[src/rtl/branch_stack_ctrl_if.sv]
// rtl/branch_stack_ctrl_if.sv - core-side bundle for the loop-branch stack controller
interface branch_stack_ctrl_if #(
  parameter int PCWidth = 16,
  parameter int Depth   = 8
);
  logic                       valid;
  logic [8:0]                 instruction;
  logic [PCWidth-1:0]         pc;
  logic [7:0]                 working;
  logic                       clear;
  logic                       searching;
  logic                       jump;
  logic [PCWidth-1:0]         jump_target;
  logic [$clog2(Depth+1)-1:0] stack_depth;
  logic                       overflow;
  logic                       underflow;

  modport master (
    output valid, instruction, pc, working, clear,
    input  searching, jump, jump_target, stack_depth, overflow, underflow
  );

  modport slave (
    input  valid, instruction, pc, working, clear,
    output searching, jump, jump_target, stack_depth, overflow, underflow
  );
endinterface

[src/rtl/branch_stack_ctrl.sv]
// rtl/branch_stack_ctrl.sv - hardware loop stack for CBF/CBB with forward nesting search
module branch_stack_ctrl #(
  parameter int         PCWidth   = 16,
  parameter int         Depth     = 8,
  parameter int         NestWidth = 8,
  parameter logic [8:0] OpCbf     = 9'h05b,
  parameter logic [8:0] OpCbb     = 9'h05d
) (
  input logic               clk,
  input logic               rst_n,
  branch_stack_ctrl_if.slave bus
);
  localparam int DW = $clog2(Depth + 1);
  localparam int AW = (Depth > 1) ? $clog2(Depth) : 1;

  typedef enum logic {EXEC, SEARCH} state_t;

  state_t               state, state_n;
  logic [NestWidth-1:0] nest, nest_n;
  logic [DW-1:0]        depth, depth_n;
  logic                 jump_q, jump_n;
  logic [PCWidth-1:0]   target_q, target_n;
  logic                 ovf_q, ovf_n;
  logic                 unf_q, unf_n;
  logic                 push;
  logic [PCWidth-1:0]   stack_mem [Depth];

  logic               is_cbf, is_cbb, cell_zero, full, empty;
  logic [AW-1:0]      wr_idx, top_idx;
  logic [PCWidth-1:0] top;

  assign is_cbf    = (bus.instruction == OpCbf);
  assign is_cbb    = (bus.instruction == OpCbb);
  assign cell_zero = (bus.working == 8'd0);
  assign full      = (depth == DW'(Depth));
  assign empty     = (depth == '0);
  assign wr_idx    = depth[AW-1:0];
  assign top_idx   = AW'(depth - DW'(1));
  // Top of stack comes straight off the array so the target registers with the CBB itself.
  assign top       = stack_mem[top_idx];

  always_comb begin
    state_n  = state;
    nest_n   = nest;
    depth_n  = depth;
    jump_n   = 1'b0;
    target_n = target_q;
    ovf_n    = ovf_q;
    unf_n    = unf_q;
    push     = 1'b0;
    if (bus.clear) begin
      state_n = EXEC;
      nest_n  = '0;
      depth_n = '0;
      ovf_n   = 1'b0;
      unf_n   = 1'b0;
    end else if (bus.valid) begin
      unique case (state)
        EXEC: begin
          if (is_cbf) begin
            if (cell_zero) begin
              nest_n  = NestWidth'(1);
              state_n = SEARCH;
            end else if (full) begin
              ovf_n = 1'b1;
            end else begin
              push    = 1'b1;
              depth_n = depth + DW'(1);
            end
          end else if (is_cbb) begin
            if (empty) begin
              unf_n = 1'b1;
            end else if (!cell_zero) begin
              jump_n   = 1'b1;
              target_n = top + PCWidth'(1);
            end else begin
              depth_n = depth - DW'(1);
            end
          end
        end
        SEARCH: begin
          if (is_cbf) begin
            if (nest == '1) ovf_n = 1'b1;
            else            nest_n = nest + NestWidth'(1);
          end else if (is_cbb) begin
            nest_n = nest - NestWidth'(1);
            if (nest == NestWidth'(1)) state_n = EXEC;
          end
        end
        default: state_n = EXEC;
      endcase
    end
  end

  always_ff @(posedge clk or negedge rst_n) begin
    if (!rst_n) begin
      state    <= EXEC;
      nest     <= '0;
      depth    <= '0;
      jump_q   <= 1'b0;
      target_q <= '0;
      ovf_q    <= 1'b0;
      unf_q    <= 1'b0;
    end else begin
      state    <= state_n;
      nest     <= nest_n;
      depth    <= depth_n;
      jump_q   <= jump_n;
      target_q <= target_n;
      ovf_q    <= ovf_n;
      unf_q    <= unf_n;
    end
  end

  // Entries above depth are dead, so the array itself needs no reset.
  always_ff @(posedge clk) begin
    if (push) stack_mem[wr_idx] <= bus.pc;
  end

  assign bus.searching   = (state == SEARCH);
  assign bus.jump        = jump_q;
  assign bus.jump_target = target_q;
  assign bus.stack_depth = depth;
  assign bus.overflow    = ovf_q;
  assign bus.underflow   = unf_q;
endmodule
[src/flat_wrapper.sv]
// flat-port wrapper written by rule: the top's interface ports become plain ports
module branch_stack_ctrl_flat 
#(
  parameter int         PCWidth   = 16,
  parameter int         Depth     = 8,
  parameter int         NestWidth = 8,
  parameter logic [8:0] OpCbf     = 9'h05b,
  parameter logic [8:0] OpCbb     = 9'h05d
)
  (clk, rst_n, bus_valid, bus_instruction, bus_pc, bus_working, bus_clear, bus_searching, bus_jump, bus_jump_target, bus_stack_depth, bus_overflow, bus_underflow);
  branch_stack_ctrl_if #(.PCWidth(PCWidth), .Depth(Depth)) bus_i ();
  input logic clk;
  input logic rst_n;
  input wire logic [$bits(bus_i.valid)-1:0] bus_valid;
  input wire logic [$bits(bus_i.instruction)-1:0] bus_instruction;
  input wire logic [$bits(bus_i.pc)-1:0] bus_pc;
  input wire logic [$bits(bus_i.working)-1:0] bus_working;
  input wire logic [$bits(bus_i.clear)-1:0] bus_clear;
  output wire logic [$bits(bus_i.searching)-1:0] bus_searching;
  output wire logic [$bits(bus_i.jump)-1:0] bus_jump;
  output wire logic [$bits(bus_i.jump_target)-1:0] bus_jump_target;
  output wire logic [$bits(bus_i.stack_depth)-1:0] bus_stack_depth;
  output wire logic [$bits(bus_i.overflow)-1:0] bus_overflow;
  output wire logic [$bits(bus_i.underflow)-1:0] bus_underflow;
  assign bus_i.valid = bus_valid;
  assign bus_i.instruction = bus_instruction;
  assign bus_i.pc = bus_pc;
  assign bus_i.working = bus_working;
  assign bus_i.clear = bus_clear;
  assign bus_searching = bus_i.searching;
  assign bus_jump = bus_i.jump;
  assign bus_jump_target = bus_i.jump_target;
  assign bus_stack_depth = bus_i.stack_depth;
  assign bus_overflow = bus_i.overflow;
  assign bus_underflow = bus_i.underflow;
  branch_stack_ctrl #(.PCWidth(PCWidth), .Depth(Depth), .NestWidth(NestWidth), .OpCbf(OpCbf), .OpCbb(OpCbb)) u_core (.clk(clk), .rst_n(rst_n), .bus(bus_i));
endmodule
[config.mk]
export PLATFORM = asap7
export DESIGN_NAME = branch_stack_ctrl_flat
export DESIGN_NICKNAME = d
export VERILOG_FILES = /design/src/rtl/branch_stack_ctrl_if.sv /design/src/rtl/branch_stack_ctrl.sv /design/src/flat_wrapper.sv
export SDC_FILE = /design/constraint.sdc
export NUM_CORES = 1
export LEC_CHECK = 0
export ABC_CLOCK_PERIOD_IN_PS = 1605
export CORE_MARGIN = 0.5
export CORE_UTILIZATION = 50
export CORNER = WC
export DETAILED_ROUTE_END_ITERATION = 7
export DONT_BUFFER_PORTS = 1
export HOLD_SLACK_MARGIN = 8.0
export PLACE_DENSITY = 0.65
export RECOVER_POWER = 25
export SYNTH_ARGS = -nofsm -noshare
export SYNTH_HDL_FRONTEND = slang
export SYNTH_SLANG_ARGS = --single-unit
[constraint.sdc]
# times in ps, capacitances in fF
create_clock -name clk -period 1605 [get_ports clk]
set_input_delay 321 -clock clk [delete_from_list [all_inputs] [get_ports clk]]
set_output_delay 321 -clock clk [all_outputs]
set_load 1 [all_outputs]
==> run summary, run 1 <==
CP top delay family = buffers and inverters
WL/cell = 2.09 um
crit path max fanout = 43
warnings from Yosys = 1
Tightest Hold Check Type = reg2reg
Max Clock Freq = 1280 MHz
Seq/Total Area, Yosys = 40.2%
Yosys cell types = 42
WP data arrival = 462 ps
Area after DPL = 122 um^2
fin crit period = 783 ps
ys flop type = DFFHQNx1
Slowest cell on crit path = INVx2
M2 GRT Util = 25.4%
Slew HR = 17.7%
leak pwr = 1600 nW
final setup fails = 0
total gr overflow = 0
initial core utilization = 51.2%
# hold bufs at CTS = 0
layout cell share with drive strength beyond 1 = 35.6%
Sum Neg Setup Slack = 0 ps
outcome = finished clean
cts bufs inserted = 17
core area = 240 um^2
Worst-Skew Late Latency = 127 ps
Tightest Pin Transition = 263 ps
TritonRoute pass-1 iters = 4
GRT M3 Usage = 17.4%
Ant. Diodes = 0
Post-Syn Instances = 918
crit start category = register
Buf+Inv Stages, Crit Path = 2
# nets final = 950
Row Count = 57
DIE AREA = 278 um^2
clk_skew = 10.4 ps
drt drc = 0
DR vias/cell = 7.31
CTS-repair resized insts = 0
1st-iter DRT viols = 139
GR peak layer = M2
Async S/R FF share, synth = 20.0%
synth top area cells = DFFHQNx1 (30%), NAND2x1 (13%), OA21x2 (13%)
htree depth = 4
pin count of the biggest net entering global routing = 70
post-route cell area = 129 um^2
Filler cells = 1289
ANT nets after route = 0
Synth top area share = 30.3%
Post-CTS Setup Inserts = 0
Final Hold Fails = 0
CTS tree = done
DIE WIDTH = 16.7 um
M4 usage = 2.45%
Worst EP required = 1284 ps
RSZ-0062 raised after global routing = no
Routed WL = 2170 um
Clock Sinks = 160
most common cell after layout, fill and taps aside = NAND2x1
Area growth, synth to finish = 5.06%
fin. max-slew vios = 0
die height = 16.7 um
number of port buffers = 0
# Max-Cap Violations = 0
hpwl dp = 1350 um
commonest cells after routing, fill and taps aside = NAND2x1 (188), OA21x2 (161), DFFHQNx1 (128)
Via Count = 7606
# IOs = 61
count of state elements after synthesis = 160
crit-path cells = BUFx3 -> INVx2
global-route wire length before repair = 3430 um
synthesized cell area = 123 um^2
Power Density = 1770 nW/um^2
Post-Syn Area per Cell = 0.134 um^2
max incr delay on CP = 140 ps
clock-pin slew on the worst setup and hold paths = 27 ps
cell accounting for the most synthesized area = DFFHQNx1
CP Capture Type = output pin
number of global-route vias before repair = 6587
all-layer global routing usage = 9.59%
GPL Wtd Cong = 0.552
Max VDD drop = 1.01 mV
CTS root buf = BUFx4
Final period util = 48.8%
WS Path Type = reg2out
CTS max path bufs = 2
[cell usage after synthesis, types with 2 or more instances]
cell and number:
AND2x2 34, AND2x4 2, AND3x1 20, AND3x2 2, AND3x4 2, AND4x1 7
AND5x1 8, AO211x2 16, AO21x1 29, AO221x1 3, AOI211x1 4, AOI21x1 8
AOI221x1 2, BUFx2 32, BUFx3 15, BUFx4f 4, BUFx6f 13, DFFASRHQNx1 32
DFFHQNx1 128, INVx1 69, INVx2 2, NAND2x1 188, NOR2x1 19, OA211x2 39
OA21x2 161, OAI21x1 6, OR2x2 14, OR3x1 19, OR3x2 4, OR4x1 6
OR5x1 2, XNOR2x1 8, XNOR2x2 5, XOR2x1 2, XOR2x2 6
[final cells by class]
| class | instances | area, um^2 | area share (%) |
|---|---|---|---|
| inverter | 71 | 3.15 | 2.44 |
| tie | 32 | 1.40 | 1.08 |
| clock buffer | 21 | 4.29 | 3.32 |
| timing repair buffer | 9 | 0.714 | 0.553 |
| tap | 114 | 3.32 | 2.57 |
| sequential | 160 | 49.5 | 38.3 |
| clock inverter | 11 | 2.60 | 2.01 |
| multi-input combinational | 622 | 64.3 | 49.8 |
[cells by family after synthesis]
kind of cell           after synthesis  synth area share (%)
AND/OR/NAND/NOR                    331                  24.5
AO/OA/AOI/OAI                      270                  24.9
other                                1                0.0356
XOR/XNOR                            21                  2.86
buffers and inverters              135                  7.43
flip-flops                         160                  40.2
[power by group]
group	switching, mW	internal (mW)	leakage (nW)
sequential	0.00162	0.0893	503
clock	0.0409	0.0481	112
combinational	0.0253	0.0222	985
[metal layers]
layer	share of wire [%]	up-vias	routed length, um
M4	6.9	61	151
M6	0	0	0
M3	45	322	976
M2	46	4202	996
M1	-	3021	-
M7	0	-	0
M5	2.3	0	49
[worst register-to-register path, stage by stage, from the launching register on]
cell and delay, ps:
DFFASRHQNx1 89, BUFx5 86, INVx2 70, BUFx2 128, AO211x2 97, AOI221x1 40, OA211x2 70, AND3x4 52
AND2x4 34, XOR2x2 48, OA21x2 29
[path summary, 6_finish.rpt]
path,from,endpoint,slack (ps),cells past startpoint
max in group asynchronous,rst_n,u_core.bus.jump_target[5],1415,0
min in group asynchronous,rst_n,u_core.bus.jump_target[5],161,0
max reg2reg,u_core.bus.stack_depth[1],u_core.bus.jump_target[9],830,10
max,u_core.bus.stack_depth[0],bus_stack_depth[0],822,2
min,u_core.stack_mem[4][6],u_core.stack_mem[4][6],96,2
min reg2reg,u_core.stack_mem[4][6],u_core.stack_mem[4][6],96,2
[metrics by stage]
| step | utilization [%] | total power, mW | worst slack (ps) | std cells | hold slack [ps] |
|---|---|---|---|---|---|
| after floorplan | - | 0.139 | 853 | 949 | 93.2 |
| after global placement | 51.0 | 0.143 | 765 | 1008 | 95.4 |
| after detailed placement | 51.0 | 0.143 | 760 | 1008 | 95.5 |
| after CTS | 53.8 | 0.230 | 823 | 1040 | 96.3 |
| after global routing | 53.8 | 0.236 | 797 | 1040 | 98.7 |
| final | 53.8 | 0.229 | 822 | 1040 | 95.9 |
[registers in the layout, indices dropped and copies added, names as in the netlist]
signal                  cells
u_core.bus.jump             1
u_core.bus.jump_target     16
u_core.bus.overflow         1
u_core.bus.searching        1
u_core.bus.stack_depth      4
u_core.bus.underflow        1
u_core.nest                 8
u_core.stack_mem          128
Power figures use the tool's default switching activity.
==> inputs of run 2 (changes only) <==
ABC_CLOCK_PERIOD_IN_PS = 670   (was 1605)
PLACE_DENSITY = 0.67   (was 0.65)
clock period = 670 ps   (was 1605 ps; I/O delays follow)
==> run summary, run 2 (synthesis gave the netlist of run 1 again) <==
outcome = finished clean
htree depth = 4
Via Count = 7650
clock-pin slew on the worst setup and hold paths = 26 ps
Max VDD drop = 2.17 mV
CP Capture Type = register
DIE WIDTH = 16.7 um
crit start category = register
Final period util = 91.9%
part of the power in registers = 40.4%
Tightest Pin Transition = 214 ps
max reg flops = 128
CTS tree = done
crit path max fanout = 34
# nets final = 975
Non-Filler Instances = 1064
R2R Setup Slk = 54 ps
leak pwr = 1660 nW
initial core utilization = 51.2%
all-layer global routing usage = 9.87%
WS Path Type = reg2reg
RSZ-0062 raised after global routing = no
Worst EP required = 761 ps
TritonRoute pass-1 iters = 4
ANT nets after route = 0
WP data arrival = 707 ps
most common cell after layout, fill and taps aside = NAND2x1
DR vias/cell = 7.19
cts bufs inserted = 17
Routed WL = 2210 um
final setup fails = 0
CTS root buf = BUFx4
Final Hold Fails = 0
# Max-Cap Violations = 0
CTS max path bufs = 2
layout cell share with drive strength beyond 1 = 37.3%
Ant. Diodes = 0
total gr overflow = 0
Largest Register = u_core.stack_mem
Clock power frac = 37.7%
Tightest Hold Check Type = in2reg
# IOs = 61
WL/cell = 2.08 um
Row Count = 57
commonest cells after routing, fill and taps aside = NAND2x1 (188), OA21x2 (161), DFFHQNx1 (128)
Sum Neg Setup Slack = 0 ps
placed cell count = 1032
fin. max-slew vios = 0
hpwl dp = 1520 um
Fin Hold WS = 18.2 ps
die height = 16.7 um
Post-CTS Setup Inserts = 0
pin count of the biggest net entering global routing = 35
drt drc = 0
GPL Wtd Cong = 0.547
number of global-route vias before repair = 6950
Net Sw Frac = 28.4%
fin crit period = 616 ps
Power Density = 4130 nW/um^2
Combinational Power Share = 21.8%
1st-iter DRT viols = 95
clk_skew = 9.13 ps
global-route wire length before repair = 3550 um
core area = 240 um^2
Clock Sinks = 160
Worst-Skew Late Latency = 126 ps
Slew HR = 33.0%
Int Power = 0.385 mW
net load switching power = 0.153 mW
Area growth, synth to finish = 6.20%
DIE AREA = 278 um^2
Max Clock Freq = 1620 MHz
CTS-repair resized insts = 0
# hold bufs at CTS = 1
number of port buffers = 0
run 2: critical path: stages, from the launching register on:
cell	delay, ps
DFFASRHQNx1	112
BUFx3	51
BUFx5	63
AND2x2	52
AOI21x1	18
AO21x1	36
OA21x2	46
AND3x2	57
AND5x1	69
XNOR2x1	35
OA21x2	33
run 2: metrics by stage:
stage / util [%] / power [mW] / worst slack (ps) / area [um^2]
after floorplan: - / 0.331 / 105 / 124
after global placement: 52.1 / 0.342 / 65.0 / 125
after detailed placement: 52.1 / 0.342 / 60.9 / 125
after CTS: 54.4 / 0.542 / 54.6 / 131
after global routing: 54.4 / 0.555 / 36.0 / 131
final: 54.4 / 0.540 / 54.4 / 131
run 2: cell type report:
class,count,area [um^2]
fillers,1263,110
multi-input cells,622,64.4
flip-flops and latches,160,49.5
clock buffers,22,4.49
repair buffers,34,3.41
well taps,114,3.32
inverters,71,3.13
tie cells,32,1.40
clock inverters,9,1.05
run 2: worst paths after layout:
kind                                      startpoint                          to  cells after the start
min reg2reg                   u_core.stack_mem[4][1]      u_core.stack_mem[4][1]                      2
max reg2reg                u_core.bus.stack_depth[1]  u_core.bus.jump_target[15]                     10
min                                       bus_pc[13]     u_core.stack_mem[2][13]                      1
max in group asynchronous                      rst_n   u_core.bus.stack_depth[0]                      1
max                        u_core.bus.stack_depth[1]  u_core.bus.jump_target[15]                     10
min in group asynchronous                      rst_n   u_core.bus.jump_target[4]                      1
run 2: routing by layer:
layer	share of wire, %	track usage (%)	up-vias	wire, um
M1	-	-	3066	-
M2	45	25.4	4197	996
M5	2.1	1.91	0	46
M6	0	0	0	0
M3	46	18.3	329	1010
M7	0	0	-	0
M4	7.2	3.03	58	159
run 2: power by group through the flow:
stage	registers [mW]	logic [mW]	clock network (mW)
after global routing	0.219	0.124	0.213
after CTS	0.219	0.118	0.205
after floorplan	0.224	0.107	0
after detailed placement	0.225	0.117	0
after global placement	0.225	0.117	0
final	0.218	0.118	0.204
==> inputs of run 3 (changes only) <==
RECOVER_POWER = not set   (was 25)
==> run summary, run 3 (synthesis gave the netlist of run 1 again) <==
Row Count = 57
hpwl dp = 1520 um
outcome = finished clean
Clock Sinks = 160
DIE WIDTH = 16.7 um
commonest cells after routing, fill and taps aside = NAND2x1 (188), OA21x2 (161), DFFHQNx1 (128)
die height = 16.7 um
pin count of the biggest net entering global routing = 35
cts bufs inserted = 17
ANT nets after route = 0
1st-iter DRT viols = 95
Final Hold Fails = 0
Area growth, synth to finish = 6.21%
most common cell after layout, fill and taps aside = NAND2x1
Area after DPL = 125 um^2
CTS-repair resized insts = 0
CTS tree = done
Sum Neg Setup Slack = 0 ps
Power Density = 4130 nW/um^2
fin crit period = 616 ps
Worst EP required = 761 ps
total power = 0.540 mW
all-layer global routing usage = 9.87%
DIE AREA = 278 um^2
# Max-Cap Violations = 0
RSZ-0062 raised after global routing = no
Worst-Skew Late Latency = 126 ps
Largest Register = u_core.stack_mem
# nets final = 975
WL/cell = 2.08 um
crit path max fanout = 34
Tightest Pin Transition = 214 ps
Max Clock Freq = 1620 MHz
number of port buffers = 0
post-route cell area = 131 um^2
M4 WL post-DR = 159 um
wl on M2 = 996 um
initial core utilization = 51.2%
WS Path Type = reg2reg
Ant. Diodes = 0
Via Count = 7650
core area = 240 um^2
clk_skew = 9.13 ps
max reg flops = 128
fin. max-slew vios = 0
Tightest Hold Check Type = in2reg
routed wl M3 = 1010 um
WP data arrival = 707 ps
Slew HR = 33.0%
crit start category = register
Routed WL = 2210 um
drt drc = 0
global-route wire length before repair = 3550 um
CTS root buf = BUFx4
Max VDD drop = 2.17 mV
GPL Wtd Cong = 0.547
DR vias/cell = 7.19
total gr overflow = 0
# IOs = 61
CP Capture Type = register
final setup fails = 0
htree depth = 4
leak pwr = 1660 nW
TritonRoute pass-1 iters = 4
CTS max path bufs = 2
layout cell share with drive strength beyond 1 = 37.4%
Final period util = 91.9%
number of global-route vias before repair = 6950
clock-pin slew on the worst setup and hold paths = 26 ps
-- run 3: changes by cell type in the layout (fill, tap and decap cells not counted) --
cell	previous run	this run
INVx1	69	68
INVx2	2	3
-- run 3: power by group --
group / internal (mW) / switching (mW)
combinational: 0.0554 / 0.0614
clock: 0.116 / 0.0881
sequential: 0.214 / 0.00374
-- run 3: worst paths after layout --
| kind | startpoint | to | slack [ps] | depth (start not counted) |
|---|---|---|---|---|
| worst max-delay path | u_core.bus.stack_depth[1] | u_core.bus.jump_target[15] | 54 | 10 |
| worst min-delay path | bus_pc[13] | u_core.stack_mem[2][13] | 18 | 1 |
| worst max register to register | u_core.bus.stack_depth[1] | u_core.bus.jump_target[15] | 54 | 10 |
| worst min register to register | u_core.stack_mem[4][1] | u_core.stack_mem[4][1] | 96 | 2 |
| max in group asynchronous | rst_n | u_core.bus.stack_depth[0] | 564 | 1 |
| min in group asynchronous | rst_n | u_core.bus.jump_target[4] | 47 | 1 |
-- run 3: routing by layer --
metal	track usage (%)	part of all wire [%]	up-vias
M6	0	0	0
M2	25.4	45	4197
M4	3.03	7.2	58
M7	0	0	-
M3	18.3	46	329
M5	1.91	2.1	0
M1	-	-	3066
-- run 3: critical path, cell delays in order (launching register included) --
cell,delay [ps]
DFFASRHQNx1,112
BUFx3,51
BUFx5,63
AND2x2,52
AOI21x1,18
AO21x1,36
OA21x2,46
AND3x2,57
AND5x1,69
XNOR2x1,35
OA21x2,33
-- run 3: repair_timing --
action,CTS,global route
setup buffers,0,0
hold endpoints to repair,32,0
hold buffers,1,0
-- run 3: final cells by class --
type | count | area [um^2]
clock inverter | 9 | 1.05
sequential | 160 | 49.5
fill | 1262 | 110
timing repair buffer | 34 | 3.41
tap | 114 | 3.32
inverter | 71 | 3.15
clock buffer | 22 | 4.49
multi-input combinational | 622 | 64.4
tie | 32 | 1.40
-- run 3: per-stage QoR --
step	util [%]	setup WS (ps)	instances	hold WS, ps
finish	54.4	54.4	1064	18.2
global route	54.4	36.0	1064	9.51
CTS	54.4	54.6	1064	15.8
detailed placement	52.1	60.9	1032	95.3
global placement	52.1	65.0	1032	95.8
floorplan	-	105	949	93.2
